<file path="src/rtl/burst_write_sequencer_if.sv">
// AXI4 write-channel bundle (AW, W, B) between the burst sequencer and the master port.
// Suffixes are from the sequencer's point of view: _o driven by the master, _i by the slave.
interface burst_write_sequencer_if #(
  parameter int DATA_WIDTH = 32,
  parameter int ADDR_WIDTH = 32
);
  logic [ADDR_WIDTH-1:0]   m_awaddr_o;
  logic [7:0]              m_awlen_o;
  logic [2:0]              m_awsize_o;
  logic [1:0]              m_awburst_o;
  logic                    m_awvalid_o;
  logic                    m_awready_i;
  logic [DATA_WIDTH-1:0]   m_wdata_o;
  logic [DATA_WIDTH/8-1:0] m_wstrb_o;
  logic                    m_wlast_o;
  logic                    m_wvalid_o;
  logic                    m_wready_i;
  logic [1:0]              m_bresp_i;
  logic                    m_bvalid_i;
  logic                    m_bready_o;

  modport master (
    output m_awaddr_o, m_awlen_o, m_awsize_o, m_awburst_o, m_awvalid_o,
    output m_wdata_o, m_wstrb_o, m_wlast_o, m_wvalid_o, m_bready_o,
    input  m_awready_i, m_wready_i, m_bresp_i, m_bvalid_i
  );

  modport slave (
    input  m_awaddr_o, m_awlen_o, m_awsize_o, m_awburst_o, m_awvalid_o,
    input  m_wdata_o, m_wstrb_o, m_wlast_o, m_wvalid_o, m_bready_o,
    output m_awready_i, m_wready_i, m_bresp_i, m_bvalid_i
  );
endinterface

</file>
<file path="src/rtl/burst_write_sequencer.sv">
// Issues ping-pong INCR write bursts of an incrementing counter; AW, then W beats, then B, strictly in order.
// Optional ERR_HALT_EN: an error response ends the session until cfg_enable_i is seen low then high again.
module burst_write_sequencer #(
  parameter int DATA_WIDTH = 32,
  parameter int ADDR_WIDTH = 32,
  parameter int CNT_WIDTH  = 16
) (
  input  logic                  clk,
  input  logic                  areset,
  input  logic                  cfg_enable_i,
  input  logic [ADDR_WIDTH-1:0] cfg_addr0_i,
  input  logic [ADDR_WIDTH-1:0] cfg_addr1_i,
  input  logic [7:0]            cfg_length_i,
  input  logic [DATA_WIDTH-1:0] cfg_incr_i,
  burst_write_sequencer_if.master m,
  output logic                  busy_o,
  output logic                  buf_sel_o,
  output logic [CNT_WIDTH-1:0]  burst_cnt_o,
  output logic                  err_o
);
  typedef enum logic [1:0] {IDLE, ADDR, DATA, RESP} state_t;

  state_t                state_q, state_d;
  logic [DATA_WIDTH-1:0] cnt_q, cnt_d;
  logic [7:0]            beat_q, beat_d;
  logic [CNT_WIDTH-1:0]  burst_cnt_q, burst_cnt_d;
  logic                  buf_sel_q, buf_sel_d;
  logic                  err_q, err_d;
  logic [7:0]            len_q, len_d;
  logic [DATA_WIDTH-1:0] incr_q, incr_d;
  logic [ADDR_WIDTH-1:0] awaddr_q, awaddr_d;
  logic [7:0]            awlen_q, awlen_d;

  logic cfg_ok, resp_err, last_beat, may_start, halt_now;

  assign cfg_ok    = cfg_enable_i && (cfg_length_i != 8'd0);
  assign resp_err  = (m.m_bresp_i != 2'b00);
  assign last_beat = (beat_q == len_q - 8'd1);

`ifdef ERR_HALT_EN
  // Set by an error response; only a low enable seen in IDLE re-arms session start.
  logic halt_q;
  always_ff @(posedge clk) begin
    if (!areset) begin
      halt_q <= 1'b0;
    end else if (state_q == RESP && m.m_bvalid_i && resp_err) begin
      halt_q <= 1'b1;
    end else if (state_q == IDLE && !cfg_enable_i) begin
      halt_q <= 1'b0;
    end
  end
  assign may_start = cfg_ok && !halt_q;
  assign halt_now  = resp_err;
`else
  assign may_start = cfg_ok;
  assign halt_now  = 1'b0;
`endif

  always_comb begin
    state_d     = state_q;
    cnt_d       = cnt_q;
    beat_d      = beat_q;
    burst_cnt_d = burst_cnt_q;
    buf_sel_d   = buf_sel_q;
    err_d       = err_q;
    len_d       = len_q;
    incr_d      = incr_q;
    awaddr_d    = awaddr_q;
    awlen_d     = awlen_q;
    unique case (state_q)
      IDLE: begin
        if (may_start) begin
          cnt_d       = '0;
          beat_d      = 8'd0;
          burst_cnt_d = '0;
          buf_sel_d   = 1'b0;
          err_d       = 1'b0;
          len_d       = cfg_length_i;
          incr_d      = cfg_incr_i;
          awaddr_d    = cfg_addr0_i;
          awlen_d     = cfg_length_i - 8'd1;
          state_d     = ADDR;
        end
      end
      ADDR: begin
        if (m.m_awready_i) state_d = DATA;
      end
      DATA: begin
        if (m.m_wready_i) begin
          cnt_d  = cnt_q + incr_q;
          beat_d = beat_q + 8'd1;
          if (last_beat) begin
            beat_d  = 8'd0;
            state_d = RESP;
          end
        end
      end
      RESP: begin
        if (m.m_bvalid_i) begin
          burst_cnt_d = burst_cnt_q + CNT_WIDTH'(1);
          buf_sel_d   = ~buf_sel_q;
          err_d       = err_q | resp_err;
          // Config is resampled only here, at the burst boundary; address follows the toggled buffer.
          if (cfg_ok && !halt_now) begin
            len_d    = cfg_length_i;
            incr_d   = cfg_incr_i;
            awaddr_d = buf_sel_q ? cfg_addr0_i : cfg_addr1_i;
            awlen_d  = cfg_length_i - 8'd1;
            state_d  = ADDR;
          end else begin
            state_d = IDLE;
          end
        end
      end
      default: state_d = IDLE;
    endcase
  end

  always_ff @(posedge clk) begin
    if (!areset) begin
      state_q     <= IDLE;
      cnt_q       <= '0;
      beat_q      <= 8'd0;
      burst_cnt_q <= '0;
      buf_sel_q   <= 1'b0;
      err_q       <= 1'b0;
      len_q       <= 8'd0;
      incr_q      <= '0;
      awaddr_q    <= '0;
      awlen_q     <= 8'd0;
    end else begin
      state_q     <= state_d;
      cnt_q       <= cnt_d;
      beat_q      <= beat_d;
      burst_cnt_q <= burst_cnt_d;
      buf_sel_q   <= buf_sel_d;
      err_q       <= err_d;
      len_q       <= len_d;
      incr_q      <= incr_d;
      awaddr_q    <= awaddr_d;
      awlen_q     <= awlen_d;
    end
  end

  assign m.m_awaddr_o  = awaddr_q;
  assign m.m_awlen_o   = awlen_q;
  assign m.m_awsize_o  = 3'($clog2(DATA_WIDTH / 8));
  assign m.m_awburst_o = 2'b01;
  assign m.m_awvalid_o = (state_q == ADDR);
  assign m.m_wdata_o   = cnt_q;
  assign m.m_wstrb_o   = '1;
  assign m.m_wlast_o   = (state_q == DATA) && last_beat;
  assign m.m_wvalid_o  = (state_q == DATA);
  assign m.m_bready_o  = (state_q == RESP);

  assign busy_o      = (state_q != IDLE);
  assign buf_sel_o   = buf_sel_q;
  assign burst_cnt_o = burst_cnt_q;
  assign err_o       = err_q;
endmodule

</file>
<file path="src/flat_wrapper.sv">
// flat-port wrapper written by rule: the top's interface ports become plain ports
module burst_write_sequencer_flat 
#(
  parameter int DATA_WIDTH = 32,
  parameter int ADDR_WIDTH = 32,
  parameter int CNT_WIDTH  = 16
)
  (clk, areset, cfg_enable_i, cfg_addr0_i, cfg_addr1_i, cfg_length_i, cfg_incr_i, busy_o, buf_sel_o, burst_cnt_o, err_o, m_m_awaddr_o, m_m_awlen_o, m_m_awsize_o, m_m_awburst_o, m_m_awvalid_o, m_m_wdata_o, m_m_wstrb_o, m_m_wlast_o, m_m_wvalid_o, m_m_bready_o, m_m_awready_i, m_m_wready_i, m_m_bresp_i, m_m_bvalid_i);
  burst_write_sequencer_if #(.DATA_WIDTH(DATA_WIDTH), .ADDR_WIDTH(ADDR_WIDTH)) m_i ();
  input  logic clk;
  input  logic areset;
  input  logic cfg_enable_i;
  input  logic [ADDR_WIDTH-1:0] cfg_addr0_i;
  input  logic [ADDR_WIDTH-1:0] cfg_addr1_i;
  input  logic [7:0] cfg_length_i;
  input  logic [DATA_WIDTH-1:0] cfg_incr_i;
  output logic busy_o;
  output logic buf_sel_o;
  output logic [CNT_WIDTH-1:0] burst_cnt_o;
  output logic err_o;
  output wire logic [$bits(m_i.m_awaddr_o)-1:0] m_m_awaddr_o;
  output wire logic [$bits(m_i.m_awlen_o)-1:0] m_m_awlen_o;
  output wire logic [$bits(m_i.m_awsize_o)-1:0] m_m_awsize_o;
  output wire logic [$bits(m_i.m_awburst_o)-1:0] m_m_awburst_o;
  output wire logic [$bits(m_i.m_awvalid_o)-1:0] m_m_awvalid_o;
  output wire logic [$bits(m_i.m_wdata_o)-1:0] m_m_wdata_o;
  output wire logic [$bits(m_i.m_wstrb_o)-1:0] m_m_wstrb_o;
  output wire logic [$bits(m_i.m_wlast_o)-1:0] m_m_wlast_o;
  output wire logic [$bits(m_i.m_wvalid_o)-1:0] m_m_wvalid_o;
  output wire logic [$bits(m_i.m_bready_o)-1:0] m_m_bready_o;
  input wire logic [$bits(m_i.m_awready_i)-1:0] m_m_awready_i;
  input wire logic [$bits(m_i.m_wready_i)-1:0] m_m_wready_i;
  input wire logic [$bits(m_i.m_bresp_i)-1:0] m_m_bresp_i;
  input wire logic [$bits(m_i.m_bvalid_i)-1:0] m_m_bvalid_i;
  assign m_m_awaddr_o = m_i.m_awaddr_o;
  assign m_m_awlen_o = m_i.m_awlen_o;
  assign m_m_awsize_o = m_i.m_awsize_o;
  assign m_m_awburst_o = m_i.m_awburst_o;
  assign m_m_awvalid_o = m_i.m_awvalid_o;
  assign m_m_wdata_o = m_i.m_wdata_o;
  assign m_m_wstrb_o = m_i.m_wstrb_o;
  assign m_m_wlast_o = m_i.m_wlast_o;
  assign m_m_wvalid_o = m_i.m_wvalid_o;
  assign m_m_bready_o = m_i.m_bready_o;
  assign m_i.m_awready_i = m_m_awready_i;
  assign m_i.m_wready_i = m_m_wready_i;
  assign m_i.m_bresp_i = m_m_bresp_i;
  assign m_i.m_bvalid_i = m_m_bvalid_i;
  burst_write_sequencer #(.DATA_WIDTH(DATA_WIDTH), .ADDR_WIDTH(ADDR_WIDTH), .CNT_WIDTH(CNT_WIDTH)) u_core (.clk(clk), .areset(areset), .cfg_enable_i(cfg_enable_i), .cfg_addr0_i(cfg_addr0_i), .cfg_addr1_i(cfg_addr1_i), .cfg_length_i(cfg_length_i), .cfg_incr_i(cfg_incr_i), .m(m_i), .busy_o(busy_o), .buf_sel_o(buf_sel_o), .burst_cnt_o(burst_cnt_o), .err_o(err_o));
endmodule
</file>
<file path="config.mk">
export PLATFORM = asap7
export DESIGN_NAME = burst_write_sequencer_flat
export DESIGN_NICKNAME = d
export VERILOG_FILES = /design/src/rtl/burst_write_sequencer_if.sv /design/src/rtl/burst_write_sequencer.sv /design/src/flat_wrapper.sv
export SDC_FILE = /design/constraint.sdc
export NUM_CORES = 1
export LEC_CHECK = 0
export ABC_CLOCK_PERIOD_IN_PS = 868
export BUFFER_PORTS_ARGS = -buffer_cell BUFx4_ASAP7_75t_R
export CAP_MARGIN = 5
export CORE_MARGIN = 1
export CORE_UTILIZATION = 56
export CORNER = TC
export DETAILED_ROUTE_END_ITERATION = 7
export GPL_TIMING_DRIVEN = 0
export PLACE_DENSITY = 0.86
export SLEW_MARGIN = 20
export SYNTH_ARGS = -nofsm -noshare
export SYNTH_HDL_FRONTEND = slang
export SYNTH_SLANG_ARGS = --single-unit
</file>
<file path="constraint.sdc">
# times in ps, capacitances in fF
create_clock -name clk -period 868 [get_ports clk]
set_input_delay 43.4 -clock clk [delete_from_list [all_inputs] [get_ports clk]]
set_output_delay 43.4 -clock clk [all_outputs]
set_load 2 [all_outputs]
</file>
==> After elaboration in Yosys (flattened, before gate mapping) <==
Cells that the tools add are included.
{ "op_classes": {"bitwise_logic": 2, "mux": 36, "reduce_logical": 13, "n_eq_ne": 10, "n_addsub": 5} }
{ "ops": {"columns": ["cell", "count"], "rows": [
  ["2-to-1 mux 32 bit", 8],
  ["case mux 32 bit (2 select lines)", 3],
  ["2-to-1 mux 8 bit", 7],
  ["case mux 8 bit (2 select lines)", 3],
  ["adder 32 bit", 1],
  ["2-to-1 mux 16 bit", 2],
  ["case mux 16 bit (2 select lines)", 1],
  ["adder 16 x 1 -> 16 bit (second input constant)", 1],
  ["subtractor 8 x 1 -> 8 bit (second input constant)", 2],
  ["!= test 2 x 1 -> 1 bit (second input constant)", 6],
  ["2-to-1 mux 2 bit", 5],
  ["adder 8 x 1 -> 8 bit (second input constant)", 1],
  ["equality test 8 bit", 1],
  ["case mux 2 bit (4 select lines)", 1],
  ["nonzero test 2 bit", 4],
  ["nonzero test 8 bit", 1],
  ["AND reduction 3 bit", 2],
  ["AND reduction 5 bit", 1],
  ["equality test 2 bit (second input constant)", 2],
  ["2-to-1 mux 1 bit", 4],
  ["case mux 1 bit (2 select lines)", 2],
  ["AND reduction 4 bit", 1],
  ["equality test 2 x 1 -> 1 bit (second input constant)", 1],
  ["logical AND 1 bit", 2],
  ["other kinds (4)", 4]
]} }
{ "totals": {"reg_bits": 140, "output_inout_bits": 104, "elab_cells": 76} }

==> Depth between registers and ports, before layout <==
Gate-level depths: netlist of run 1.
{ "logic_depth": {"depth_word": 5, "depth_mapped": 11, "mapped_depth_nobuf": 11} }

==> Least setup slack after synthesis of run 1 <==
Ideal clock, no wire load.
{ "synth_timing": {"path_type": "reg2reg", "startpoint": "register u_core.burst_cnt_q[2], in the netlist u_core.burst_cnt_o[2]", "endpoint": "register u_core.burst_cnt_q[15], in the netlist u_core.burst_cnt_o[15]", "t_arrival_ps": 386.6, "setup_time_ps": 14.5, "setup_slack_ps": 466.9, "path_stages_with_launch": 10, "cell_sequence": "DFFHQNx1 OR4x1 OR3x1 OR2x2 OR3x2 OR3x1 OR3x1 OR4x1 XNOR2x1 AND2x4"} }
{ "synth_between": {"elab_chain_len": 3} }
{ "synth_lines": {"columns": ["element", "line_no", "text"], "rows": [
  ["start, declared", "burst_write_sequencer.sv:26", "logic [CNT_WIDTH-1:0] burst_cnt_q, burst_cnt_d;"],
  ["start signal, assigned", "burst_write_sequencer.sv:135", "burst_cnt_q <= burst_cnt_d;"],
  ["adder 16 x 1 -> 16 bit", "burst_write_sequencer.sv:100", "burst_cnt_d = burst_cnt_q + CNT_WIDTH'(1);"],
  ["2-to-1 mux 16 bit", "burst_write_sequencer.sv:99", "if (m.m_bvalid_i) begin"],
  ["case mux 16 bit (2 select lines)", "burst_write_sequencer.sv:70", "unique case (state_q)"]
]} }
No other way between the ends. The select of a mux whose other input is x is not followed.
A chain may end at the register's enable or synchronous reset.

==> Final worst setup path of run 1 <==
{ "layout_timing": {"startpoint": "register u_core.len_q[1]", "endpoint": "output port m_m_wlast_o"} }
{ "layout_between": {"elab_chain_len": 3} }
{ "layout_lines": {"columns": ["element", "line_no", "text"], "rows": [
  ["start, declared", "burst_write_sequencer.sv:29", "logic [7:0] len_q, len_d;"],
  ["start signal, assigned", "burst_write_sequencer.sv:138", "len_q <= len_d;"],
  ["subtractor 8 x 1 -> 8 bit", "burst_write_sequencer.sv:38", "assign last_beat = (beat_q == len_q - 8'd1);"],
  ["equality test 8 bit", "burst_write_sequencer.sv:38", null],
  ["logical AND 1 bit", "burst_write_sequencer.sv:152", "assign m.m_wlast_o = (state_q == DATA) && last_beat;"],
  ["end, declared", "flat_wrapper.sv:28", "output wire logic [$bits(m_i.m_wlast_o)-1:0] m_m_wlast_o;"]
]} }
No other way between the ends.

==> results of run 1 <==
[registers in the layout, summed over array words and instances, names as in the netlist, 2 cells and up]
name and cells:
u_core.beat_q 8, u_core.burst_cnt_o 16, u_core.incr_q 32, u_core.len_q 8
u_core.m.m_awaddr_o 32, u_core.m.m_awlen_o 8, u_core.m.m_wdata_o 32, u_core.state_q 2
[Yosys cell counts, types with 2 or more instances]
cell type  count  area, µm²
BUFx2         83       6.05
OA22x2         4      0.583
AND2x2        44       3.85
AOI22x1        2      0.292
AO32x1         5      0.583
NOR2x1        30       2.62
NAND3x1        4      0.642
AOI221x1       2      0.408
OR4x1          7      0.714
OAI22x1        3      0.437
OAI21x1       29       3.38
INVx1        124       5.42
XNOR2x2       30       4.81
AOI21x1       18       2.10
OR2x2         30       2.62
NAND2x1      123       10.8
OA21x2        68       6.94
AND4x1        18       1.84
OA31x2         4      0.875
XOR2x2        40       6.42
DFFHQNx1     140       40.8
AO21x1        82       7.17
AO221x1        4      0.583
MAJx2         23       3.02
OR5x1          2      0.233
AND5x1         3      0.350
OA211x2       90       10.5
AND3x1        82       7.17
OR3x1         28       2.45
[kinds of logic (layout without fill, tap and decap cells)]
group           count (synthesis)  count (layout)  synth area share
flops                         140             140             0.301
buf+inv                       207             482            0.0846
xor+xnor                       71              71            0.0840
other cells                     2               9          0.000645
compound gates                317             317             0.258
simple gates                  374             374             0.248
fa+ha+maj                      24              24            0.0237
[placed cells by master, fill, tap and decap left out, drive strengths merged, types with 2 or more instances in the layout]
| cell type | n |
|---|---|
| MAJ | 23 |
| AOI221 | 2 |
| TIELO | 3 |
| DFFHQN | 140 |
| OR4 | 7 |
| OA21 | 68 |
| OA22 | 4 |
| OR2 | 30 |
| OAI21 | 29 |
| AND4 | 18 |
| OR3 | 29 |
| OA31 | 4 |
| INV | 134 |
| OAI22 | 3 |
| AO21 | 82 |
| CKINVDC | 2 |
| AO32 | 5 |
| AND2 | 45 |
| OA211 | 90 |
| OR5 | 2 |
| BUF | 346 |
| NOR2 | 30 |
| TIEHI | 6 |
| AND5 | 3 |
| NAND3 | 4 |
| AND3 | 82 |
| XOR2 | 40 |
| XNOR2 | 31 |
| AO221 | 4 |
| AOI21 | 18 |
| NAND2 | 123 |
| AOI22 | 2 |
[layout make-up]
| class | instances | area [µm²] |
|---|---|---|
| well taps | 114 | 3.32 |
| tie cells | 9 | 0.394 |
| fillers | 1253 | 69.5 |
| plain buffers | 83 | 6.05 |
| inverters | 124 | 5.42 |
| clock inverters | 12 | 1.63 |
| multi-input cells | 786 | 83.3 |
| flip-flops and latches | 140 | 40.8 |
| repair buffers | 244 | 23.8 |
| clock buffers | 19 | 4.24 |
[metal layers]
layer | routed length [µm] | part of all wire
M3 | 1490 | 0.47
M2 | 1140 | 0.36
M5 | 117 | 0.037
M6 | 0 | 0
M7 | 0 | 0
M4 | 402 | 0.13
[power by group through the flow]
stage	Sequential, µW	Clock, µW	Combinational [µW]
floorplan	234	0	115
global placement	236	0	155
detailed placement	236	0	157
CTS	230	202	160
global route	231	208	167
finish	230	201	160
[worst paths after layout]
| kind | start | slack (ps) | endpoint | cells after the start |
|---|---|---|---|---|
| worst max-delay path | u_core.len_q[1]$_SDFFE_PN0P_ | 380 | m_m_wlast_o | 9 |
| worst min-delay path | cfg_length_i[0] | 4 | u_core.len_q[0]$_SDFFE_PN0P_ | 2 |
| worst max register to register | u_core.burst_cnt_o[2]$_SDFFE_PN0P_ | 447 | u_core.burst_cnt_o[15]$_SDFFE_PN0P_ | 9 |
| worst min register to register | u_core.m.m_wdata_o[22]$_SDFFE_PN0P_ | 65 | u_core.m.m_wdata_o[22]$_SDFFE_PN0P_ | 1 |
[metrics by stage]
| stage | setup slack, ps | total power, µW | util |
|---|---|---|---|
| global route | 364 | 606 | 0.709 |
| detailed placement | 431 | 393 | 0.672 |
| CTS | 377 | 592 | 0.708 |
| global placement | 432 | 391 | 0.672 |
| floorplan | 467 | 349 | - |
| finish | 380 | 592 | 0.709 |
[worst register-to-register path: stages (launching register included)]
cell and delay (ps):
DFFHQNx1 63, OR4x1 58, OR3x1 43, OR2x2 34
OR3x2 45, OR3x1 41, OR3x1 43, OR4x1 47
XNOR2x1 16, AND2x4 20
[timing repair]
action / 4_1_cts / 5_1_grt
hold endpoints to repair: 37 / 1
hold buffers: 37 / 1
gates resized for setup: 0 / 0
==> flow_summary.ini, run 1 <==
[layout]
final_cell_area_um2 = 169
drive_above_1_share = 0.492
nets = 1518
synthToLayoutAreaGrowth_pct = 24.5
stdcell_count = 1531
antennaDiodeCount = 0

[yosys]
synthDistinctLibCells = 42
ys_seq_area_frac = 0.301
postSynthAreaPerCell_um2 = 0.120
syn_inst = 1135
synth_seq_cells = 140
syn_area_um2 = 136
synthArstFlopShare = 0
yosys_warnings = 1
ys.flop_type = DFFHQNx1

[drt]
wl_per_cell_um = 2.05
drtIter0Drc = 241
drc = 0
firstDrtPassIters = 4
drt_wl_total_um = 3140
post_drt_via_cell_ratio = 7.25
postRouteAntennaNets = 0
vias = 11101

[global_route]
top_usage_layer = M2
grt_overflow = 0
grt_pass1_vias = 10462
grt_max_degree = 17
use_m2 = 0.265
grtUsagem4 = 0.0625
grt_use_total = 0.124
grt_pass1_wl_um = 4980
grtUsagem3 = 0.249

[placement]
gp_congestion = 0.597
dp_hpwl_um = 2420
port_buffers = 206
placed_cells = 1462
placed_area_um2 = 160

[clocking]
clock_path_buffers = 2
clk_latency_ps = 86
root_buffer = BUFx4
clkSinkCount = 140
path_clk_slew_ps = 16
post-cts-setup-buffers = 0
cts-htree-levels = 4
cts_buffers = 17
cts_tree = built

[pwr]
intPower_uw = 412
leakagePower_uw = 0.171
combPwrFrac = 0.271
power_frac_seq = 0.389
peakVddDrop_uv = 1610
p_switching_uw = 180
power.density_mw_per_mm2 = 3500
swShare = 0.303
clkPwrFrac = 0.340

[critical_path]
cpLargestDelayFamily = simple AND/OR/NAND/NOR gates
max_stage_delay_ps = 72
cp.arrival_ps = 445
critPathRequiredTime_ps = 825
cp-start-kind = flop
path_max_fanout = 10
cp-end-kind = output pin
path_common_cell = OA21x2
path_class = reg -> out
critical_path.cell_chain = AND4x1, AND3x1, XNOR2x2, OA21x2, OA21x2, OR5x1, BUFx2, NOR2x1, BUFx4
path_buf_inv = 2
crit_slowest_cell = DFFHQNx1

[status]
status = finished clean

[run]
maxCapViolCount = 0

[die]
top_level_ports = 216
core-area_um2 = 239
die_area_um2 = 309
die_w_um = 17.6
num_rows = 57
die_h_um = 17.6
initial_utilization = 0.569

[sta]
finalSetupTns_ps = 0
slew-limit-headroom = 0.659
min_period_ps = 488
setup_violations = 0
fmax_mhz = 2050
drv_slew = 0
fin_skew_ps = 6.29
worst_slew_pin_slew_ps = 109
period_share = 0.563
hold_viol_final = 0
whs_ps = 3.55
rsz0062_at_grt = false

[min_path]
hold_class = in -> reg
Power figures use the tool's default switching activity.
==> run 2: changes to the inputs <==
--- a/config.mk
+++ b/config.mk
@@ -5,15 +5,16 @@
 export SDC_FILE = /design/constraint.sdc
 export NUM_CORES = 1
 export LEC_CHECK = 0
-export ABC_CLOCK_PERIOD_IN_PS = 868
+export ABC_AREA = 1
+export ABC_CLOCK_PERIOD_IN_PS = 440
 export BUFFER_PORTS_ARGS = -buffer_cell BUFx4_ASAP7_75t_R
 export CAP_MARGIN = 5
 export CORE_MARGIN = 1
-export CORE_UTILIZATION = 56
+export CORE_UTILIZATION = 52
 export CORNER = TC
 export DETAILED_ROUTE_END_ITERATION = 7
 export GPL_TIMING_DRIVEN = 0
-export PLACE_DENSITY = 0.86
+export PLACE_DENSITY = 0.84
 export SLEW_MARGIN = 20
 export SYNTH_ARGS = -nofsm -noshare
 export SYNTH_HDL_FRONTEND = slang
==> constraint.sdc (replaced) <==
# times in ps, capacitances in fF
create_clock -name clk -period 440 [get_ports clk]
set_input_delay 22 -clock clk [delete_from_list [all_inputs] [get_ports clk]]
set_output_delay 22 -clock clk [all_outputs]
set_load 2 [all_outputs]
==> flow_summary.ini, run 2 <==
[critical_path]
path_class = reg -> out
path_max_fanout = 6
crit_slowest_cell = DFFHQNx1
max_stage_delay_ps = 76
path_common_cell = XOR2x2
cp-start-kind = flop
critical_path.cell_chain = NAND3x2, NOR3x1, XOR2x2, XOR2x2, NOR2x1, AND3x1, BUFx4
cp-end-kind = output pin
critPathRequiredTime_ps = 418
cp.arrival_ps = 370

[min_path]
hold_class = in -> reg

[die]
top_level_ports = 216
core-area_um2 = 267
die_w_um = 18.5
die_h_um = 18.5
num_rows = 60
initial_utilization = 0.534
die_area_um2 = 344

[clocking]
clkSinkCount = 140
root_buffer = BUFx4
cts_resized = 0
path_clk_slew_ps = 16
cts-htree-levels = 4
post-cts-setup-buffers = 0
clock_path_buffers = 2
cts_tree = built
cts_buffers = 17
clk_latency_ps = 88

[yosys]
ys_seq_area_frac = 0.287
ys_top_cells_by_area = DFFHQNx1, AOI21x1, NAND2x1
synth_top_area_cell = DFFHQNx1
synthArstFlopShare = 0
syn_area_um2 = 142
synth_most_common_cell = INVx1
postSynthAreaPerCell_um2 = 0.113
synthDistinctLibCells = 32
synth_seq_cells = 140
ys.flop_type = DFFHQNx1
synthTopCellsByCount = INVx1, NAND2x1, DFFHQNx1, AOI21x1, OA21x2
synth_top_area_share = 0.287
yosys_warnings = 1
syn_inst = 1263

[drt]
vias = 11649
wl_per_cell_um = 1.93
drt_wl_total_um = 3380
drc = 0
firstDrtPassIters = 4
post_drt_via_cell_ratio = 6.66
postRouteAntennaNets = 0
drtIter0Drc = 183

[sta]
slew-limit-headroom = 0.572
fmax_mhz = 2550
rsz0062_at_grt = false
min_period_ps = 392
worst_slew_pin_slew_ps = 137
hold_viol_final = 0
setup_violations = 0
fin_skew_ps = 8.00
drv_slew = 0
whs_ps = 4.01
finalSetupTns_ps = 0
period_share = 0.892

[global_route]
grt_overflow = 0
grt_max_degree = 17
grt_use_total = 0.119
grt_pass1_wl_um = 5330
grt_pass1_vias = 11163

[pwr]
leakagePower_uw = 0.174
peakVddDrop_uv = 5360
power.density_mw_per_mm2 = 9150

[placement]
port_buffers = 206
gp_congestion = 0.608
dp_hpwl_um = 2660
placed_cells = 1596
placed_area_um2 = 167

[layout]
nets = 1729
stdcell_count = 1749
antennaDiodeCount = 0
synthToLayoutAreaGrowth_pct = 29.1
layout.cells.most_common = INVx1
drive_above_1_share = 0.405
mostFrequentLayoutCells = INVx1, BUFx4, BUFx2, NAND2x1, DFFHQNx1
final.fill_count = 1367
utilization = 0.689
final_cell_area_um2 = 184

[run]
maxCapViolCount = 0

[status]
status = finished clean
==> run 2: changes by cell type in the layout (fill, tap and decap cells not counted), sizes merged, moves of 25 or more <==
cell	before	now
NOR2	30	102
XNOR2	31	6
OA21	68	102
AOI21	18	129
OR2	30	5
AND3	82	49
BUF	346	408
OAI21	29	74
INV	134	232
OA211	90	34
==> run 2: stage by stage <==
stage / power [µW] / setup slack (ps)
after floorplan: 1060 / 122
after global placement: 1210 / 93.1
after detailed placement: 1220 / 90.5
after CTS: 1680 / 46.1
after global routing: 1730 / 34.7
final: 1680 / 47.7
==> run 2: area by class of cell <==
class,count,area (µm²),area share
Inverter,229,10.1,0.0547
Timing Repair Buffer,327,29.8,0.162
Clock buffer,22,5.23,0.0285
Clock inverter,10,2.58,0.0140
Sequential cell,140,40.8,0.222
Tie cell,9,0.394,0.00214
Buffer,59,4.48,0.0243
Multi-Input combinational cell,833,86.9,0.473
Tap cell,120,3.50,0.0190
==> run 2: worst max-delay path, delay by kind of cell, from the launching register on <==
kind                      cells  cell delay [ps]
and+or+nand+nor               4              113
xor gates and xnor gates      2               67
DFF                           1               76
buffers and inverters         1               26
==> run 2: path summary, 6_finish.rpt <==
| path | start | endpoint | slack [ps] | cells past startpoint |
|---|---|---|---|---|
| setup / recovery | u_core.len_q[1]$_SDFFE_PN0P_ | m_m_wlast_o | 48 | 7 |
| hold / removal | cfg_length_i[2] | u_core.len_q[2]$_SDFFE_PN0P_ | 4 | 5 |
| setup reg to reg | u_core.incr_q[0]$_SDFFE_PN0P_ | u_core.m.m_wdata_o[16]$_SDFFE_PN0P_ | 84 | 11 |
| hold reg to reg | u_core.burst_cnt_o[0]$_SDFFE_PN0P_ | u_core.burst_cnt_o[0]$_SDFFE_PN0P_ | 63 | 1 |
==> run 2: report_power, final <==
| group | leakage (µW) | switching, µW | internal (µW) | total (µW) |
|---|---|---|---|---|
| logic | 0.133 | 364 | 321 | 684 |
| clock network | 0.00951 | 184 | 270 | 454 |
| registers | 0.0313 | 56.9 | 487 | 544 |
| total | 0.174 | 605 | 1080 | 1680 |
==> run 2: cells by family (layout without fill, tap and decap cells) <==
| kind of cell | count (synthesis) | count (layout) | share of synthesized area |
|---|---|---|---|
| other | 2 | 9 | 0.000614 |
| buffers and inverters | 288 | 647 | 0.102 |
| xor gates and xnor gates | 47 | 47 | 0.0529 |
| adders and majority gates | 2 | 2 | 0.00236 |
| DFF | 140 | 140 | 0.287 |
| and+or+nand+nor | 376 | 376 | 0.241 |
| AOI/OAI and AO/OA | 408 | 408 | 0.314 |
==> run 2: per-layer routing <==
layer,track usage,wire (µm),up-vias
M1,-,-,4737
M2,0.240,1170,6150
M3,0.252,1690,644
M4,0.0606,428,118
M5,0.0239,93,0
M6,0,0,0
M7,0,0,-
==> run 2: what timing repair did <==
action	CTS	global route
hold buffers	112	9
setup endpoints to repair	0	0
endpoints found under the hold margin	70	9
